===== src/rtl/spi_frame_pkg.sv =====
// Shared definitions for the SPI receive framer: checksum seed, error codes and FSM states.
package spi_frame_pkg;

    localparam logic [7:0] CHK_SEED_DEFAULT = 8'hCC;

    localparam logic [1:0] ERR_CHECKSUM = 2'd0;
    localparam logic [1:0] ERR_LEN      = 2'd1;
    localparam logic [1:0] ERR_TRUNC    = 2'd2;
    localparam logic [1:0] ERR_BUSY     = 2'd3;

    typedef enum logic [2:0] {
        ST_IDLE,
        ST_CMD,
        ST_LEN,
        ST_PAYLOAD,
        ST_CHK,
        ST_DRAIN,
        ST_DISCARD
    } rx_state_t;

endpackage


===== src/rtl/spi_sync_edge.sv =====
// N-stage synchronizer for an asynchronous level, with single-cycle rise/fall strobes.
module spi_sync_edge #(
    parameter int unsigned STAGES    = 2,
    parameter logic        RESET_VAL = 1'b0
) (
    input  logic clk,
    input  logic rst_n,
    input  logic d,
    output logic level,
    output logic rise,
    output logic fall
);

    logic [STAGES-1:0] chain;
    logic              prev;

    always_ff @(posedge clk or negedge rst_n) begin
        if (!rst_n) begin
            chain <= {STAGES{RESET_VAL}};
            prev  <= RESET_VAL;
        end else begin
            chain[0] <= d;
            for (int unsigned i = 1; i < STAGES; i++) begin
                chain[i] <= chain[i-1];
            end
            prev <= chain[STAGES-1];
        end
    end

    assign level = chain[STAGES-1];
    assign rise  = level & ~prev;
    assign fall  = ~level & prev;

endmodule


===== src/rtl/spi_rx_framer.sv =====
// SPI mode-0 receive framer: deserializes cmd/len/payload/checksum frames and releases
// each frame as a byte stream only after its XOR checksum verifies.
module spi_rx_framer
    import spi_frame_pkg::*;
#(
    parameter int unsigned MAX_LEN     = 8,
    parameter int unsigned SYNC_STAGES = 2,
    parameter logic [7:0]  CHK_SEED    = CHK_SEED_DEFAULT
) (
    input  logic       clk_in,
    input  logic       rst_n,
    input  logic       spi_clk,
    input  logic       spi_cs_n,
    input  logic       spi_mosi,
    output logic       out_valid,
    input  logic       out_ready,
    output logic [7:0] out_data,
    output logic       out_last,
    output logic [7:0] out_len,
    output logic       err_pulse,
    output logic [1:0] err_code
);

    localparam int unsigned IDX_W     = (MAX_LEN > 1) ? $clog2(MAX_LEN) : 1;
    localparam logic [7:0]  MAX_LEN_B = 8'(MAX_LEN);

    logic sclk_level, sclk_rise, sclk_fall;
    logic cs_level, cs_rise, cs_fall;
    logic mosi_level, mosi_rise, mosi_fall;
    logic unused_sync;

    spi_sync_edge #(.STAGES(SYNC_STAGES), .RESET_VAL(1'b0)) u_sync_clk (
        .clk(clk_in), .rst_n(rst_n), .d(spi_clk),
        .level(sclk_level), .rise(sclk_rise), .fall(sclk_fall)
    );

    spi_sync_edge #(.STAGES(SYNC_STAGES), .RESET_VAL(1'b1)) u_sync_cs (
        .clk(clk_in), .rst_n(rst_n), .d(spi_cs_n),
        .level(cs_level), .rise(cs_rise), .fall(cs_fall)
    );

    spi_sync_edge #(.STAGES(SYNC_STAGES), .RESET_VAL(1'b0)) u_sync_mosi (
        .clk(clk_in), .rst_n(rst_n), .d(spi_mosi),
        .level(mosi_level), .rise(mosi_rise), .fall(mosi_fall)
    );

    assign unused_sync = ^{sclk_level, sclk_fall, mosi_rise, mosi_fall};

    logic [2:0] bit_cnt;
    logic [6:0] shreg;
    logic       byte_done;
    logic [7:0] rx_byte;

    always_ff @(posedge clk_in or negedge rst_n) begin
        if (!rst_n) begin
            bit_cnt   <= '0;
            shreg     <= '0;
            byte_done <= 1'b0;
            rx_byte   <= '0;
        end else begin
            byte_done <= 1'b0;
            if (cs_level) begin
                bit_cnt <= '0;
                shreg   <= '0;
            end else if (sclk_rise) begin
                shreg   <= {shreg[5:0], mosi_level};
                bit_cnt <= bit_cnt + 3'd1;
                if (bit_cnt == 3'd7) begin
                    byte_done <= 1'b1;
                    rx_byte   <= {shreg, mosi_level};
                end
            end
        end
    end

    rx_state_t  state;
    logic [7:0] cmd_reg;
    logic [7:0] len_reg;
    logic [7:0] wr_idx;
    logic [7:0] rd_idx;
    logic [7:0] sum;
    logic       busy_ign;
    logic [7:0] frame_buf [MAX_LEN];

    always_ff @(posedge clk_in) begin
        if (state == ST_PAYLOAD && byte_done && !cs_rise) begin
            frame_buf[wr_idx[IDX_W-1:0]] <= rx_byte;
        end
    end

    always_ff @(posedge clk_in or negedge rst_n) begin
        if (!rst_n) begin
            state     <= ST_IDLE;
            cmd_reg   <= '0;
            len_reg   <= '0;
            wr_idx    <= '0;
            rd_idx    <= '0;
            sum       <= '0;
            busy_ign  <= 1'b0;
            out_valid <= 1'b0;
            out_data  <= '0;
            out_last  <= 1'b0;
            out_len   <= '0;
            err_pulse <= 1'b0;
            err_code  <= '0;
        end else begin
            err_pulse <= 1'b0;
            if (cs_rise) begin
                busy_ign <= 1'b0;
            end

            case (state)
                ST_IDLE: begin
                    if (!cs_level && !busy_ign) begin
                        state <= ST_CMD;
                        sum   <= CHK_SEED;
                    end
                end

                ST_CMD, ST_LEN, ST_PAYLOAD, ST_CHK: begin
                    if (cs_rise) begin
                        err_pulse <= 1'b1;
                        err_code  <= ERR_TRUNC;
                        state     <= ST_IDLE;
                    end else if (byte_done) begin
                        case (state)
                            ST_CMD: begin
                                cmd_reg <= rx_byte;
                                sum     <= sum ^ rx_byte;
                                state   <= ST_LEN;
                            end
                            ST_LEN: begin
                                sum     <= sum ^ rx_byte;
                                len_reg <= rx_byte;
                                wr_idx  <= '0;
                                if (rx_byte > MAX_LEN_B) begin
                                    err_pulse <= 1'b1;
                                    err_code  <= ERR_LEN;
                                    state     <= ST_DISCARD;
                                end else if (rx_byte == 8'd0) begin
                                    state <= ST_CHK;
                                end else begin
                                    state <= ST_PAYLOAD;
                                end
                            end
                            ST_PAYLOAD: begin
                                sum    <= sum ^ rx_byte;
                                wr_idx <= wr_idx + 8'd1;
                                if (wr_idx == len_reg - 8'd1) begin
                                    state <= ST_CHK;
                                end
                            end
                            default: begin
                                if (rx_byte == sum) begin
                                    state     <= ST_DRAIN;
                                    out_valid <= 1'b1;
                                    out_data  <= cmd_reg;
                                    out_last  <= (len_reg == 8'd0);
                                    out_len   <= len_reg;
                                    rd_idx    <= '0;
                                end else begin
                                    err_pulse <= 1'b1;
                                    err_code  <= ERR_CHECKSUM;
                                    state     <= ST_DISCARD;
                                end
                            end
                        endcase
                    end
                end

                ST_DRAIN: begin
                    // A new frame starting now is dropped whole; the flag survives until its cs rise.
                    if (cs_fall) begin
                        err_pulse <= 1'b1;
                        err_code  <= ERR_BUSY;
                        busy_ign  <= 1'b1;
                    end
                    if (out_valid && out_ready) begin
                        if (out_last) begin
                            out_valid <= 1'b0;
                            out_last  <= 1'b0;
                            state     <= cs_level ? ST_IDLE : ST_DISCARD;
                        end else begin
                            out_data <= frame_buf[rd_idx[IDX_W-1:0]];
                            out_last <= (rd_idx == out_len - 8'd1);
                            rd_idx   <= rd_idx + 8'd1;
                        end
                    end
                end

                ST_DISCARD: begin
                    if (cs_level) begin
                        state <= ST_IDLE;
                    end
                end

                default: state <= ST_IDLE;
            endcase
        end
    end

endmodule


===== config.mk =====
export PLATFORM = ihp-sg13g2
export DESIGN_NAME = spi_rx_framer
export DESIGN_NICKNAME = d
export VERILOG_FILES = /design/src/rtl/spi_frame_pkg.sv /design/src/rtl/spi_sync_edge.sv /design/src/rtl/spi_rx_framer.sv
export SDC_FILE = /design/constraint.sdc
export NUM_CORES = 1
export LEC_CHECK = 0
export ABC_CLOCK_PERIOD_IN_PS = 2000
export BUFFER_PORTS_ARGS = -buffer_cell sg13g2_buf_4
export CORE_MARGIN = 22
export CORE_UTILIZATION = 50
export CTS_CLUSTER_DIAMETER = 200
export DETAILED_ROUTE_END_ITERATION = 7
export PLACE_DENSITY = 0.69
export REMOVE_ABC_BUFFERS = 1
export SLEW_MARGIN = 20
export SYNTH_ARGS = -nofsm -noshare
export SYNTH_HDL_FRONTEND = slang
export SYNTH_SLANG_ARGS = --single-unit

===== constraint.sdc =====
create_clock -name clk_in -period 2 [get_ports clk_in]
set_input_delay 0.1 -clock clk_in [delete_from_list [all_inputs] [get_ports clk_in]]
set_output_delay 0.1 -clock clk_in [all_outputs]
set_load 0.02 [all_outputs]

===== ihp-sg13g2_excerpts/config.mk =====
# From ihp-sg13g2/config.mk (excerpt)
# A value set with ?= is a default, which the design's own settings replace.
export DONT_USE_CELLS += \
sg13g2_lgcp_1 \
sg13g2_sighold \
sg13g2_slgcp_1 \
sg13g2_dfrbp_2
export MIN_ROUTING_LAYER    ?= Metal2
export MAX_ROUTING_LAYER    ?= Metal5

===== ihp-sg13g2_excerpts/tech.lef =====
# From ihp-sg13g2/lef/sg13g2_tech.lef (excerpt)
LAYER Metal1
  TYPE ROUTING ;
  DIRECTION HORIZONTAL ;
  PITCH 0.42 ;
  WIDTH 0.16 ;
END Metal1
LAYER Metal2
  TYPE ROUTING ;
  DIRECTION VERTICAL ;
  PITCH 0.48 ;
  WIDTH 0.20 ;
END Metal2
LAYER Metal3
  TYPE ROUTING ;
  DIRECTION HORIZONTAL ;
  PITCH 0.42 ;
  WIDTH 0.20 ;
END Metal3
LAYER Metal4
  TYPE ROUTING ;
  DIRECTION VERTICAL ;
  PITCH 0.48 ;
  WIDTH 0.20 ;
END Metal4
LAYER Metal5
  TYPE ROUTING ;
  DIRECTION HORIZONTAL ;
  PITCH 0.42 ;
  WIDTH 0.20 ;
END Metal5
# From ihp-sg13g2/lef/sg13g2_stdcell.lef (excerpt)
SITE CoreSite
  CLASS CORE ;
  SIZE 0.48 BY 3.78 ;
END CoreSite

===== ihp-sg13g2_excerpts/setRC.tcl =====
# From ihp-sg13g2/setRC.tcl (excerpt)
# kohm/um and pF/um, for estimates until the routed wires are extracted.
set_layer_rc -layer Metal2 -resistance 2.53519E-03 -capacitance 1.69121E-04
set_layer_rc -layer Metal3 -resistance 1.54329E-03 -capacitance 1.82832E-04
set_layer_rc -layer Metal4 -resistance 6.31424E-04 -capacitance 1.66454E-04
set_layer_rc -layer Metal5 -resistance 6.84051E-04 -capacitance 8.57431E-05
set_wire_rc -signal -resistance 2.07259E-03 -capacitance 1.73072E-04
set_wire_rc -clock -resistance 2.48603E-03 -capacitance 1.44812E-04

===== ihp-sg13g2_excerpts/cells.lib =====
/* An excerpt, not the whole library; the values are those that the flow read. It holds, for a
   selection of cell families, the type with the most total area after synthesis of the first run.
   Some cells of the worst setup path after layout of the first run are included. Delay tables are
   given for some arcs of that path, cut to the rows and columns near its slews and loads. Other
   cells, attributes and tables are omitted. */
/* ihp-sg13g2/lib/sg13g2_stdcell_typ_1p20V_25C.lib */
library (sg13g2_stdcell_typ_1p20V_25C) {
  delay_model : table_lookup;
  capacitive_load_unit (1,pf);
  leakage_power_unit : "1pW";
  time_unit : "1ns";
  voltage_unit : "1V";
  input_threshold_pct_fall : 50;
  input_threshold_pct_rise : 50;
  nom_temperature : 25;
  nom_voltage : 1.2;
  output_threshold_pct_fall : 50;
  output_threshold_pct_rise : 50;
  slew_lower_threshold_pct_fall : 20;
  slew_lower_threshold_pct_rise : 20;
  slew_upper_threshold_pct_fall : 80;
  slew_upper_threshold_pct_rise : 80;
  operating_conditions (sg13g2_stdcell_typ_1p20V_25C) {
    process : 1;
    temperature : 25;
    voltage : 1.2;
  }
  lu_table_template (TIMING_DELAY_7x7ds1) {
    variable_1 : input_net_transition;
    variable_2 : total_output_net_capacitance;
  }
  cell (sg13g2_buf_4) {
    area : 14.5152;
    pin (X) {
      direction : "output";
      function : "A";
      max_capacitance : 1.2;
      timing () {
        related_pin : "A";
        timing_sense : positive_unate;
        timing_type : combinational;
        cell_fall (TIMING_DELAY_7x7ds1) {
          index_1 ("0.174, 0.3294, 0.6408, 1.263");
          index_2 ("0.001, 0.0936");
          values ( \
            "0.124525, 0.191821", \
            "0.159644, 0.231784", \
            "0.206049, 0.287523", \
            "0.260422, 0.356317" \
          );
        }
      }
    }
    pin (A) {
      direction : "input";
      capacitance : 0.00370215;
    }
  }
  cell (sg13g2_dfrbpq_1) {
    area : 48.9888;
    cell_leakage_power : 510.516;
    pin (Q) {
      direction : "output";
      function : "IQ";
      max_capacitance : 0.3;
      timing () {
        related_pin : "CLK";
        timing_sense : non_unate;
        timing_type : rising_edge;
        cell_rise (TIMING_DELAY_7x7ds1) {
          index_1 ("0.0186, 0.0966, 0.174");
          index_2 ("0.039, 0.0648");
          values ( \
            "0.264872, 0.336742", \
            "0.303134, 0.374646", \
            "0.328671, 0.400172" \
          );
        }
      }
    }
    pin (CLK) {
      direction : "input";
      capacitance : 0.00276968;
    }
    pin (D) {
      direction : "input";
      capacitance : 0.00141962;
    }
    pin (RESET_B) {
      direction : "input";
      capacitance : 0.00508666;
    }
    ff (IQ,IQN) {
      clear : "RESET_B'";
      clocked_on : "CLK";
      next_state : "D";
    }
  }
  cell (sg13g2_mux2_1) {
    area : 18.144;
    cell_leakage_power : 246.339;
    pin (X) {
      direction : "output";
      function : "(!S*A0)+(S*A1)";
      max_capacitance : 0.3;
    }
    pin (A0) {
      direction : "input";
      capacitance : 0.00278055;
    }
    pin (A1) {
      direction : "input";
      capacitance : 0.00288461;
    }
    pin (S) {
      direction : "input";
      capacitance : 0.00505031;
    }
  }
  cell (sg13g2_nand2_1) {
    area : 7.2576;
    cell_leakage_power : 81.2456;
    pin (Y) {
      direction : "output";
      function : "!(A*B)";
      max_capacitance : 0.3;
    }
    pin (A) {
      direction : "input";
      capacitance : 0.00288593;
    }
    pin (B) {
      direction : "input";
      capacitance : 0.00297812;
    }
  }
  cell (sg13g2_nand3_1) {
    area : 9.072;
    pin (Y) {
      direction : "output";
      function : "!(A*B*C)";
      max_capacitance : 0.3;
      timing () {
        related_pin : "C";
        timing_sense : negative_unate;
        timing_type : combinational;
        cell_fall (TIMING_DELAY_7x7ds1) {
          index_1 ("0.174, 0.3294");
          index_2 ("0.039, 0.0648, 0.108");
          values ( \
            "0.344842, 0.499122, 0.756678", \
            "0.395541, 0.55316, 0.811579" \
          );
        }
      }
    }
    pin (A) {
      direction : "input";
      capacitance : 0.00287977;
    }
    pin (B) {
      direction : "input";
      capacitance : 0.00300949;
    }
    pin (C) {
      direction : "input";
      capacitance : 0.00297917;
    }
  }
  cell (sg13g2_nor3_2) {
    area : 16.3296;
    pin (Y) {
      direction : "output";
      function : "!(A+B+C)";
      max_capacitance : 0.6;
      timing () {
        related_pin : "C";
        timing_sense : negative_unate;
        timing_type : combinational;
        cell_rise (TIMING_DELAY_7x7ds1) {
          index_1 ("0.0186, 0.0966, 0.174");
          index_2 ("0.001, 0.0468, 0.078");
          values ( \
            "0.0462979, 0.253526, 0.390759", \
            "0.0695274, 0.282839, 0.420789", \
            "0.0837911, 0.313448, 0.451341" \
          );
        }
      }
    }
    pin (A) {
      direction : "input";
      capacitance : 0.00575969;
    }
    pin (B) {
      direction : "input";
      capacitance : 0.0057518;
    }
    pin (C) {
      direction : "input";
      capacitance : 0.00557185;
    }
  }
  cell (sg13g2_o21ai_1) {
    area : 9.072;
    cell_leakage_power : 126.64;
    pin (Y) {
      direction : "output";
      function : "!((A1+A2)*B1)";
      max_capacitance : 0.3;
    }
    pin (A1) {
      direction : "input";
      capacitance : 0.00337155;
    }
    pin (A2) {
      direction : "input";
      capacitance : 0.0033406;
    }
    pin (B1) {
      direction : "input";
      capacitance : 0.00320963;
    }
  }
  cell (sg13g2_or3_1) {
    area : 12.7008;
    pin (X) {
      direction : "output";
      function : "(A+B+C)";
      max_capacitance : 0.3;
      timing () {
        related_pin : "C";
        timing_sense : positive_unate;
        timing_type : combinational;
        cell_fall (TIMING_DELAY_7x7ds1) {
          index_1 ("0.0966, 0.174");
          index_2 ("0.001, 0.0234, 0.039");
          values ( \
            "0.141305, 0.216676, 0.254781", \
            "0.164365, 0.241043, 0.27962" \
          );
        }
      }
    }
    pin (A) {
      direction : "input";
      capacitance : 0.00259423;
    }
    pin (B) {
      direction : "input";
      capacitance : 0.00252763;
    }
    pin (C) {
      direction : "input";
      capacitance : 0.00240308;
    }
  }
}

Yosys cells after proc, flatten, opt, wreduce, memory -nomap -nowiden --
Memories as Yosys holds them, arrays and structs flattened. Cells that the tools add are included. W data, S select, Z words.
Word-level totals: word-level logic and storage cells 165, memory bits (writable) 64, register bits 92, memories kept 1
Memory list:
- frame_buf | depth 8, width 8, rd ports 1, clocked after Yosys merged registers in 0, write ports 1, RTL line spi_rx_framer.sv:83 | logic [7:0] frame_buf [MAX_LEN];
Cells by class: order comparisons 1, add/subtract/negate cells 5, bitwise operators 9, equality and inequality tests 26, reduce and logical (&&, ||, !) cells 28, muxes and demuxes 73
Operators by type and width (count):
- $mux W8 | 16
- $pmux W8 S2 | 4
- $mux W3 | 12
- $mux W1 | 25
- $eq A8 B8 Y1 | 3
- $ne A2 B2 Y1 const B | 10
- $reduce_and A6 Y1 | 3
- $add A8 B1 Y8 const B | 2
- $logic_not A8 Y1 | 2
- $sub A8 B1 Y8 const B | 2
- $mux W7 | 2
- $reduce_and A7 Y1 | 2
- $eq A3 B3 Y1 const B | 4
- $mux W2 | 6
- $ne A4 B4 Y1 const B | 3
- $pmux W3 S4 | 1
- $reduce_and A4 Y1 | 3
- $reduce_and A5 Y1 | 2
- $pmux W3 S3 | 1
- $gt A8 B4 Y1 const B | 1
- $pmux W1 S2 | 4
- $pmux W2 S2 | 2
- $reduce_bool A2 Y1 | 4
- $xor A8 B8 Y8 | 1
- 14 further kinds | 27

Depth between registers and ports, before layout --
Gate-level depths: netlist of the first run.
depth in word-level cells 7, mapped depth 10, depth with buffers taken out 6

Cells and area by module --
A second synthesis of the first run with hierarchy kept.
Second synthesis, totals: cells, all modules 713, area, all modules 14144.3 µm²
By module, submodules not included:
- spi_rx_framer | instances 1, cells each 696, area each 13630.8 µm²
- spi_sync_edge (u_sync_clk ...) | instances 2, cells each 5, area each 165.1 µm²
- spi_sync_edge (u_sync_cs) | instances 1, cells each 7, area each 183.3 µm²

Worst setup path after synthesis of the first run --
Ideal clock, no wire load.
path kind register to register, from reg rx_byte[2], to reg out_len[1], required time 1.877 ns, buffers on the path 2, stages on the path, launching flop included 8, clock period less this slack 1.321 ns, data arrival time 1.198 ns, slack 0.679 ns, cell sequence dfrbpq_1 > buf_16 > xor2_1 > nor4_2 > nand4_1 > nor2_2 > buf_8 > mux2_1
Between the ends: longest elaborated chain between the ends 2
Ends and longest elaborated chain:
- start, declared | RTL line spi_rx_framer.sv:52 | logic [7:0] rx_byte;
- start signal, assigned | RTL line spi_rx_framer.sv:70 | rx_byte <= {shreg, mosi_level};
- $eq A8 B8 Y1 | RTL line spi_rx_framer.sv:154 | if (rx_byte == sum) begin
- $reduce_and A5 Y1 (no line)
- end signal, assigned | RTL line spi_rx_framer.sv:159 | out_len <= len_reg;
- end, declared | RTL line spi_rx_framer.sv:19 | output logic [7:0] out_len,
Every way passes these cells. A chain may end at the register's enable or synchronous reset.

Worst setup path after layout of the first run --
from reg state[1], to mem frame_buf[3][2]
Between the ends: longest elaborated chain between the ends 5
Ends and longest elaborated chain:
- start, declared | RTL line spi_rx_framer.sv:76 | rx_state_t state;
- start signal, assigned | RTL line spi_rx_framer.sv:182 | state <= cs_level ? ST_IDLE : ST_DISCARD;
- $eq A3 B2 Y1 | RTL line spi_rx_framer.sv:86 | if (state == ST_PAYLOAD && byte_done && !cs_rise) begin
- $logic_and A1 B1 Y1 (2 in a row) | RTL line spi_rx_framer.sv:86
- $mux W1 | RTL line spi_rx_framer.sv:86
- $mux W1 (implied by the code) | RTL line spi_rx_framer.sv:87 | frame_buf[wr_idx[IDX_W-1:0]] <= rx_byte;
- end, declared | RTL line spi_rx_framer.sv:83
Every way passes these cells.

Use of the excerpt's cells after synthesis of the first run --
Cells by type:
- dfrbpq_1 | count 156, area of all instances 7642.3 µm²
- mux2_1 | count 61, area of all instances 1106.8 µm²
- o21ai_1 | count 106, area of all instances 961.6 µm²
- nand2_1 | count 78, area of all instances 566.1 µm²
- nand3_1 | count 20, area of all instances 181.4 µm²
- buf_4 | count 12, area of all instances 174.2 µm²
- or3_1 | count 7, area of all instances 88.9 µm²
- nor3_2 | count 2, area of all instances 32.7 µm²
- types not in the excerpt (30) | count 287, area of all instances 3323.5 µm²
- total | count 729, area of all instances 14077.4 µm²

Slew, load and delay along the final worst setup path of the first run --
Extracted parasitics: loads include the wires, and delays are computed at the effective capacitance, not at the whole load.
Start of the path: path kind register to register, clock arrival at the launching flip-flop 0.3649 ns
Arcs:
- dfrbpq_1 | arc CLK to Q, edges rise to rise, input wire delay 0.0000 ns, input slew 0.0250 ns, fanout 8, load capacitance 0.0441 pF, arc delay 0.2818 ns, output arrival 0.6466 ns
- nand2b_2 | arc B to Y, edges rise to fall, input wire delay 0.0007 ns, input slew 0.1835 ns, fanout 5, load capacitance 0.0234 pF, arc delay 0.1338 ns, output arrival 0.7812 ns
- or3_1 | arc C to X, edges fall to fall, input wire delay 0.0002 ns, input slew 0.1065 ns, fanout 2, load capacitance 0.0103 pF, arc delay 0.1756 ns, output arrival 0.9570 ns
- nor3_2 | arc C to Y, edges fall to rise, input wire delay 0.0001 ns, input slew 0.0554 ns, fanout 4, load capacitance 0.0253 pF, arc delay 0.1686 ns, output arrival 1.1257 ns
- nand3_1 | arc C to Y, edges rise to fall, input wire delay 0.0006 ns, input slew 0.1898 ns, fanout 6, load capacitance 0.0531 pF, arc delay 0.4330 ns, output arrival 1.5592 ns
- buf_4 | arc A to X, edges fall to fall, input wire delay 0.0025 ns, input slew 0.4512 ns, fanout 8, load capacitance 0.0371 pF, arc delay 0.2072 ns, output arrival 1.7689 ns
- o21ai_1 | arc A2 to Y, edges fall to rise, input wire delay 0.0006 ns, input slew 0.0568 ns, fanout 1, load capacitance 0.0053 pF, arc delay 0.1040 ns, output arrival 1.8734 ns
At the end point: data arrival time 1.8735 ns, required time 2.2256 ns, slack 0.3521 ns

==> reports/metrics.cfg, run 1 <==
[run_status]
status=finished, violations left
failed_checks=fanout limit

[floorplanning]
ios=27
nWellTaps=0
core_um2=27900
start_util_pct=50.5
die_area_um2=44900
fp.dieH_um=212
die-width_um=212
rows=44

[clock_tree]
cts_tree=built
cts_max_level=5
clk_latency_ps=370
cts_setup_buffers=0
clk_path_buf_depth=3
path_clk_slew_ps=30
cts_made_buffers=49
clockRootBuffer=buf_8
cts_sinks=156

[logic_synthesis]
ys_ff_latch=156
synth_cell_types=38
yosys.cell_count.top_type=dfrbpq_1
yosysSeqAreaShare_pct=54.3
synth_area_um2=14100
avgSynthCellArea_um2=19.3
yosysWarnings=1
synth_top_area_share_pct=54.3
syn_inst=729
synth_common_cells=156 x dfrbpq_1, 106 x o21ai_1, 78 x nand2_1
ys_top_cells_by_area=dfrbpq_1 54%, mux2_1 7.9%, o21ai_1 6.8%
synth-main-ff-cell=dfrbpq_1
synth.largest_area_cell=dfrbpq_1

[cells_and_area]
fill_cells=1397
design_area_um2=16300
layout-drive-gt1-share_pct=10.8
instances_no_fill=879
finalNetCount=883
num_antenna_cells=0
areaGrowthSynthToFinish_pct=15.8
largest_register_ffs=64

[placed_design]
placed_cells=822
gp_congestion=0.509
place_hpwl_um=19000
place_area_um2=14700
numPortBuffers=26

[routing]
firstDrtPassIters=5
vias=5755
wl_um=25600
drc=0
ant_nets=0
drtIter0Drc=293
vias_per_cell=6.55
post_drt_wl_per_cell_um=29.1

[global_route]
grt_max_degree=17
first_global_vias=5863
grt_pass1_wl_um=40600
antenna_found_initial=0
grt_usage_pct=7.81
overflow=0

[sta]
hold_viol_final=0
max_freq_mhz=607
post-route-period-util_pct=82.4
worst_pin_slew_ps=451
max_slew_margin_pct=82.0
drv_fanout=1
period_needed_ps=1650
setup_viol=0
fin_tns_setup_ps=0
holdWs_ps=159
skew_ps=8.80
final_max_slew_viol_count=0
rsz0062_at_grt=no

[setup_path]
r2r-start=state[1]
reg2reg_to=frame_buf[3][2]
required_ps=2230
cp-start-kind=register
cp-end-kind=register
rr_worst_depth=6
crit_type=reg2reg
rrSetupSlack_ps=350
critical_path_arrival_ps=1870
critPathMaxFanout=8

[power]
vdd_drop_max_uv=4880
p_leak_uw=0.834
power_density_nw_per_um2=562
power_uw=9170

[worst_hold_path]
min_from=out_ready
holdPathStages=6
hold_path_class=in2reg
hold_end=out_valid

[job]
maxCapViolations=0

-- worst max-delay path, cell delays in order (launching register included) --
cell and delay [ps]:
dfrbpq_1 280, nand2b_2 130, or3_1 180, nor3_2 170
nand3_1 430, buf_4 210, o21ai_1 100
-- through the flow --
| step | setup slack, ps | util (%) |
|---|---|---|
| 2_1_floorplan | 300 | - |
| 6_report | 352 | 58.5 |
| 3_5_place_dp | 363 | 52.8 |
| 3_3_place_gp | 427 | 52.8 |
| 4_1_cts | 338 | 58.5 |
| 5_1_grt | 222 | 58.5 |
-- timing repair --
| action | 4_1_cts | 5_1_grt |
|---|---|---|
| resized for setup | 0 | 0 |
| hold buffers | 4 | 0 |
| hold endpoints to repair | 6 | 0 |
-- layout by cell type, fill, tap and decap left out, types with 20 or more instances in the layout --
master	instances
buf_1	56
buf_4	29
buf_8	33
dfrbpq_1	156
inv_1	40
mux2_1	61
nand2_1	78
nand3_1	20
nor3_1	21
o21ai_1	106
tiehi	64
-- area by class of cell --
class / instances / area (µm²) / share of cell area [%]
clock buffers: 49 / 1500 / 9.23
multi-input cells: 478 / 5550 / 34.1
inverters: 36 / 196 / 1.20
repair buffers: 92 / 920 / 5.64
tie cells: 64 / 464 / 2.85
clock inverters: 4 / 21.8 / 0.134
flip-flops and latches: 156 / 7640 / 46.9
-- layer usage --
layer / track usage (%) / wire length [µm] / vias to the layer above
Metal3: 11.8 / 10900 / 174
Metal4: 0.169 / 954 / 7
Metal5: 0 / 20 / -
Metal2: 20.2 / 13700 / 2660
Metal1: - / - / 2914
-- cells by family (layout without fill, tap and decap cells) --
logic type             count (synthesis)  count (layout)  share of synthesized area, %
AO/OA/AOI/OAI                        155             155                          10.6
XOR/XNOR                              22              22                          2.27
buffers and inverters                 94             181                          6.23
flip-flops                           156             156                          54.3
multiplexers                          77              77                          12.2
other                                  1              64                        0.0516
AND/OR/NAND/NOR                      224             224                          14.4
-- how the worst max path moves through the flow --
stage,from,to,cells after the start
floorplan,u_sync_cs.chain[1],frame_buf[2][0],5
global placement,state[1],frame_buf[3][2],7
detailed placement,state[1],frame_buf[3][2],6
CTS,state[0],frame_buf[6][2],6
global route,state[1],frame_buf[5][1],6
finish,state[1],frame_buf[3][2],6
-- where the power goes --
part | internal [µW] | switching [µW]
Clock | 2370 | 1050
Sequential | 4450 | 131
Combinational | 630 | 534
Total | 7450 | 1710
(Power assumes the default switching activity.)
==> inputs of run 2 (changes only) <==
--- a/config.mk
+++ b/config.mk
@@ -5,13 +5,14 @@
 export SDC_FILE = /design/constraint.sdc
 export NUM_CORES = 1
 export LEC_CHECK = 0
-export ABC_CLOCK_PERIOD_IN_PS = 2000
+export ABC_AREA = 1
+export ABC_CLOCK_PERIOD_IN_PS = 1300
 export BUFFER_PORTS_ARGS = -buffer_cell sg13g2_buf_4
 export CORE_MARGIN = 22
 export CORE_UTILIZATION = 50
 export CTS_CLUSTER_DIAMETER = 200
 export DETAILED_ROUTE_END_ITERATION = 7
-export PLACE_DENSITY = 0.69
+export PLACE_DENSITY = 0.72
 export REMOVE_ABC_BUFFERS = 1
 export SLEW_MARGIN = 20
 export SYNTH_ARGS = -nofsm -noshare
==> constraint.sdc (replaced) <==
create_clock -name clk_in -period 1.3 [get_ports clk_in]
set_input_delay 0.065 -clock clk_in [delete_from_list [all_inputs] [get_ports clk_in]]
set_output_delay 0.065 -clock clk_in [all_outputs]
set_load 0.02 [all_outputs]
==> run 2 against run 1 <==
Against the previous run: the run ends with fanout limit, setup timing unresolved; via count grew 16%; critical path type unchanged; synthesized cell count grew 22%; non-clock buffer count grew 117; combinational power up 98%; largest cell class unchanged; hold slack got worse by 39 ps; global-route usage grew 0.12 points; design area grew 10%; first-iteration DRC count increased by 16%; sequential power rose by 56%; power increased by 61%; die area down 1.4%; flip-flop and latch count is the same; largest power group unchanged.
==> reports/metrics.cfg, run 2 <==
[logic_synthesis]
yosys.cell_count.top_type=nand2_1
synth-main-ff-cell=dfrbpq_1
ys_top_cells_by_area=dfrbpq_1 55%, nand2_1 9.8%, o21ai_1 8.7%
ys_ff_latch=156
synth_area_um2=13800
syn_inst=888
synth_cell_types=30
yosysWarnings=1
synth_common_cells=186 x nand2_1, 156 x dfrbpq_1, 132 x o21ai_1
synth_top_area_share_pct=55.2
synth.largest_area_cell=dfrbpq_1
avgSynthCellArea_um2=15.6
yosysSeqAreaShare_pct=55.2

[sta]
final_max_slew_viol_count=0
hold_viol_final=0
worst_pin_slew_ps=295
setup_viol=19
holdWs_ps=121
rsz0062_at_grt=yes
post-route-period-util_pct=104
skew_ps=15.5
max_freq_mhz=743
period_needed_ps=1350
drv_fanout=1
max_slew_margin_pct=88.2
setup_ws_ps=-46.2

[setup_path]
rrSetupSlack_ps=-50
critical_path_arrival_ps=1580
slowest_delay_ps=190
cp-end-kind=register
reg2reg_to=out_data[4]
crit_type=reg2reg
r2r-start=rx_byte[7]
critPathBufInv=2
cp_top_family=simple AND/OR/NAND/NOR gates
critPathMaxFanout=7
path_cells=xnor2_1, nand2_1, nor3_2, nand2_2, nor2b_2, nand2b_1, nand2_2, nor2_2, buf_8, buf_8, nand2_2, o21ai_1
cp-start-kind=register
crit_top_cell=nand2_2
cp_slowest_cell=dfrbpq_2
rr_worst_depth=12
required_ps=1540

[run_status]
failed_checks=fanout limit, setup timing
status=finished, violations left

[clock_tree]
clk_path_buf_depth=3
cts_max_level=5
cts_made_buffers=49
cts_sinks=156
clk_latency_ps=380
clockRootBuffer=buf_8
cts_tree=built
path_clk_slew_ps=30

[cells_and_area]
num_antenna_cells=0
final_common_cell=nand2_1
design_area_um2=17900
layout-drive-gt1-share_pct=20.3
areaGrowthSynthToFinish_pct=29.7
final_util_pct=66.5
finalNetCount=1173
layout_common_cells=150 x nand2_1, 147 x dfrbpq_1, 132 x o21ai_1
largest_register_ffs=64
instances_no_fill=1169

[routing]
wl_metal2_um=13600
ant_nets=0
drtIter0Drc=340
drc=0
vias_per_cell=5.71
firstDrtPassIters=4
wl_metal3_um=11700
dr_wl_metal4_um=1320
post_drt_wl_per_cell_um=22.8
vias=6678
wl_um=26700

[floorplanning]
core_um2=27000
ios=27
die-width_um=210
start_util_pct=51.2
die_area_um2=44200
nWellTaps=0
rows=43
fp.dieH_um=210

[power]
vdd_drop_max_uv=10200
power_density_nw_per_um2=821
power_uw=14700
p_leak_uw=0.695

[global_route]
first_global_vias=6572
grt_max_degree=17
grt_pass1_wl_um=40500
antenna_found_initial=0
grt_usage_pct=7.92
overflow=0

[worst_hold_path]
hold_end=state[1]
hold_path_class=in2reg
min_from=out_ready
holdPathStages=6

[placed_design]
gp_congestion=0.481
place_area_um2=15600
numPortBuffers=26
placed_cells=1087
place_hpwl_um=19000

[job]
maxCapViolations=0

run 2: cell type report:
type                    count  area [µm²]
clock buffers              49        1500
clock inverters             4        21.8
fillers                  1285        9050
inverters                  96         544
multi-input cells         591        5440
flip-flops and latches    156        7660
tie cells                  64         464
repair buffers            209        2310
run 2: per-layer routing:
| metal | part of all wire (%) | track usage, % | vias to the layer above |
|---|---|---|---|
| Metal1 | - | - | 3510 |
| Metal4 | 4.9 | 0.220 | 2 |
| Metal5 | 0.075 | 0 | - |
| Metal3 | 44 | 13.0 | 208 |
| Metal2 | 51 | 19.2 | 2958 |
run 2: through the flow:
stage                     setup slack, ps  setup TNS [ps]
after floorplan                      -351          -15120
after global placement              -40.3            -339
after detailed placement             -112           -1260
after CTS                           -32.9            -207
after global routing                 -151           -5400
final                               -46.2            -308
run 2: how the worst max path moves through the flow:
stage / startpoint / endpoint / slack [ps] / cells past startpoint
finish: rx_byte[7] / out_data[4] / -50 / 12
global route: rx_byte[7] / out_data[4] / -150 / 12
CTS: sum[4] / rd_idx[3] / -30 / 11
detailed placement: rx_byte[5] / out_data[3] / -110 / 11
global placement: rx_byte[4] / rd_idx[2] / -40 / 11
floorplan: state[2] / rd_idx[7] / -350 / 8
run 2: repair_timing:
item                                    CTS  global route
hold endpoints to repair                  7             0
pin swaps                                11            16
setup buffers                            10            16
gates resized for setup                  16           109
hold buffers                              4             0
endpoints found under the setup margin   31           116
run 2: cell families after synthesis:
family,Yosys count,synth area share (%)
AOI/OAI and AO/OA,184,12.4
xor gates and xnor gates,26,2.73
buffers and inverters,140,7.31
DFF,156,55.2
other,1,0.0525
and+or+nand+nor,381,22.3
run 2: power breakdown:
part	switching (µW)	total, µW	internal [µW]
Clock	1640	5300	3660
Sequential	173	7140	6970
Combinational	1350	2300	957
run 2: worst min-delay path: cells and delay by family:
| family | cells | cell delay [ps] |
|---|---|---|
| AND/OR/NAND/NOR | 4 | 200 |
| AO/OA/AOI/OAI | 1 | 110 |
| buffers and inverters | 1 | 60 |
==> inputs of run 3 (changes only) <==
--- a/config.mk
+++ b/config.mk
@@ -10,6 +10,7 @@
 export BUFFER_PORTS_ARGS = -buffer_cell sg13g2_buf_4
 export CORE_MARGIN = 22
 export CORE_UTILIZATION = 50
+export CTS_BUF_LIST = sg13g2_buf_4 sg13g2_buf_8
 export CTS_CLUSTER_DIAMETER = 200
 export DETAILED_ROUTE_END_ITERATION = 7
 export PLACE_DENSITY = 0.72
==> run 3 against run 2 <==
Against the previous run: the flow still finishes with violations (fanout limit, setup timing); register-to-register slack better by 20 ps; utilization down 1.2 points; hold slack better by 68 ps; die area unchanged; maximum frequency up 1.5%; critical path depth unchanged; combinational power about the same; wire length down 1.7%; largest cell class unchanged; largest power group unchanged.
==> reports/metrics.cfg, run 3 (synthesis results as in run 2) <==
[clock_tree]
cts_sinks=156
cts_tree=built
clk_path_buf_depth=3
cts_max_level=5
clk_latency_ps=310
clockRootBuffer=buf_8
path_clk_slew_ps=30
cts_made_buffers=49

[sta]
worst_pin_slew_ps=297
final_max_slew_viol_count=0
hold_viol_final=0
fin_tns_setup_ps=-98.5
skew_ps=7.95
rsz0062_at_grt=yes
period_needed_ps=1330
drv_fanout=1
setup_ws_ps=-26.1
max_freq_mhz=754
post-route-period-util_pct=102
max_slew_margin_pct=88.1
setup_viol=8

[routing]
firstDrtPassIters=5
ant_nets=0
drc=0
wl_um=26200
post_drt_wl_per_cell_um=22.4
vias_per_cell=5.64
drtIter0Drc=277
vias=6613

[setup_path]
cp-end-kind=register
slowest_delay_ps=190
cp_slowest_cell=dfrbpq_1
rr_worst_depth=12
crit_type=reg2reg
rrSetupSlack_ps=-30
path_cells=xnor2_1, nand2_1, nor3_2, nand2_2, nor2b_2, nand2b_1, nand2_2, nor2_2, buf_2, buf_8, buf_1, o21ai_1
critPathMaxFanout=8
crit_start=rx_byte[7]
critical_path_arrival_ps=1510
required_ps=1480
reg2reg_to=rd_idx[6]
crit_top_cell=nand2_2
r2r-start=rx_byte[7]
cp-start-kind=register

[power]
p_leak_uw=0.700
power_density_nw_per_um2=778
power_uw=13700
vdd_drop_max_uv=14400

[global_route]
grt_usage_pct=7.78
overflow=0
antenna_found_initial=0
first_global_vias=6545
grt_pass1_wl_um=40100
grt_max_degree=17

[cells_and_area]
layout_common_cells=147 x dfrbpq_1, 146 x nand2_1, 132 x o21ai_1
largest_register_ffs=64
final_util_pct=65.3
areaGrowthSynthToFinish_pct=27.4
final_common_cell=dfrbpq_1
finalNetCount=1176
num_antenna_cells=0
design_area_um2=17600
layout-drive-gt1-share_pct=19.9
fill_cells=1330

[placed_design]
place_area_um2=15600
gp_congestion=0.481
place_hpwl_um=19000
numPortBuffers=26

[floorplanning]
die-width_um=210
rows=43
fp.dieH_um=210
core_um2=27000
die_area_um2=44200
nWellTaps=0
start_util_pct=51.2
ios=27

[worst_hold_path]
hold_path_class=in2reg
holdPathStages=6
hold_end=state[0]
min_from=out_ready

[run_status]
status=finished, violations left
failed_checks=fanout limit, setup timing

[job]
maxCapViolations=0

run 3: how the worst max path moves through the flow:
stage,to,slack (ps),cells past startpoint
final,rd_idx[6],-30,12
after CTS,rd_idx[3],-10,11
after global placement,rd_idx[2],-40,11
after global routing,rd_idx[7],-110,12
after detailed placement,out_data[3],-110,11
after floorplan,rd_idx[7],-350,8
run 3: timing repair:
item | in CTS | in global routing
resized for setup | 16 | 106
hold buffers | 4 | 0
hold endpoints to repair | 5 | 0
endpoints found under the setup margin | 34 | 111
pin swaps | 10 | 25
setup buffers | 12 | 18
run 3: layout make-up:
class | count | area, µm² | share of cell area, %
Clock buffer | 49 | 1160 | 6.56
Clock inverter | 4 | 21.8 | 0.124
Inverter | 96 | 548 | 3.11
Multi-Input combinational cell | 591 | 5430 | 30.8
Sequential cell | 156 | 7660 | 43.5
Timing Repair Buffer | 212 | 2340 | 13.3
Tie cell | 64 | 464 | 2.64
run 3: layer usage:
| metal | part of all wire, % | wire (µm) | global-route usage, % |
|---|---|---|---|
| Metal4 | 2.9 | 760 | 0.0800 |
| Metal3 | 44 | 11600 | 13.0 |
| Metal5 | 0.16 | 41 | 0 |
| Metal2 | 53 | 13800 | 18.7 |
run 3: power breakdown:
group          switching (µW)  internal [µW]  total, µW
sequential                175           6970       7150
clock                    1470           2760       4230
combinational            1350            975       2320
run 3: worst max-delay path, delay by kind of cell (launching register included):
family	cells	cell delay [ps]
buffers and inverters	3	250
AOI/OAI and AO/OA	1	50
and+or+nand+nor	7	580
xor gates and xnor gates	1	110
DFF	1	190
run 3: through the flow:
| step | instances | setup slack (ps) | hold slack (ps) |
|---|---|---|---|
| CTS | 1156 | -10.2 | 191 |
| floorplan | 907 | -351 | 97.2 |
| global route | 1172 | -107 | 176 |
| finish | 1172 | -26.1 | 189 |
| detailed placement | 1087 | -112 | 157 |
| global placement | 1087 | -40.3 | 157 |
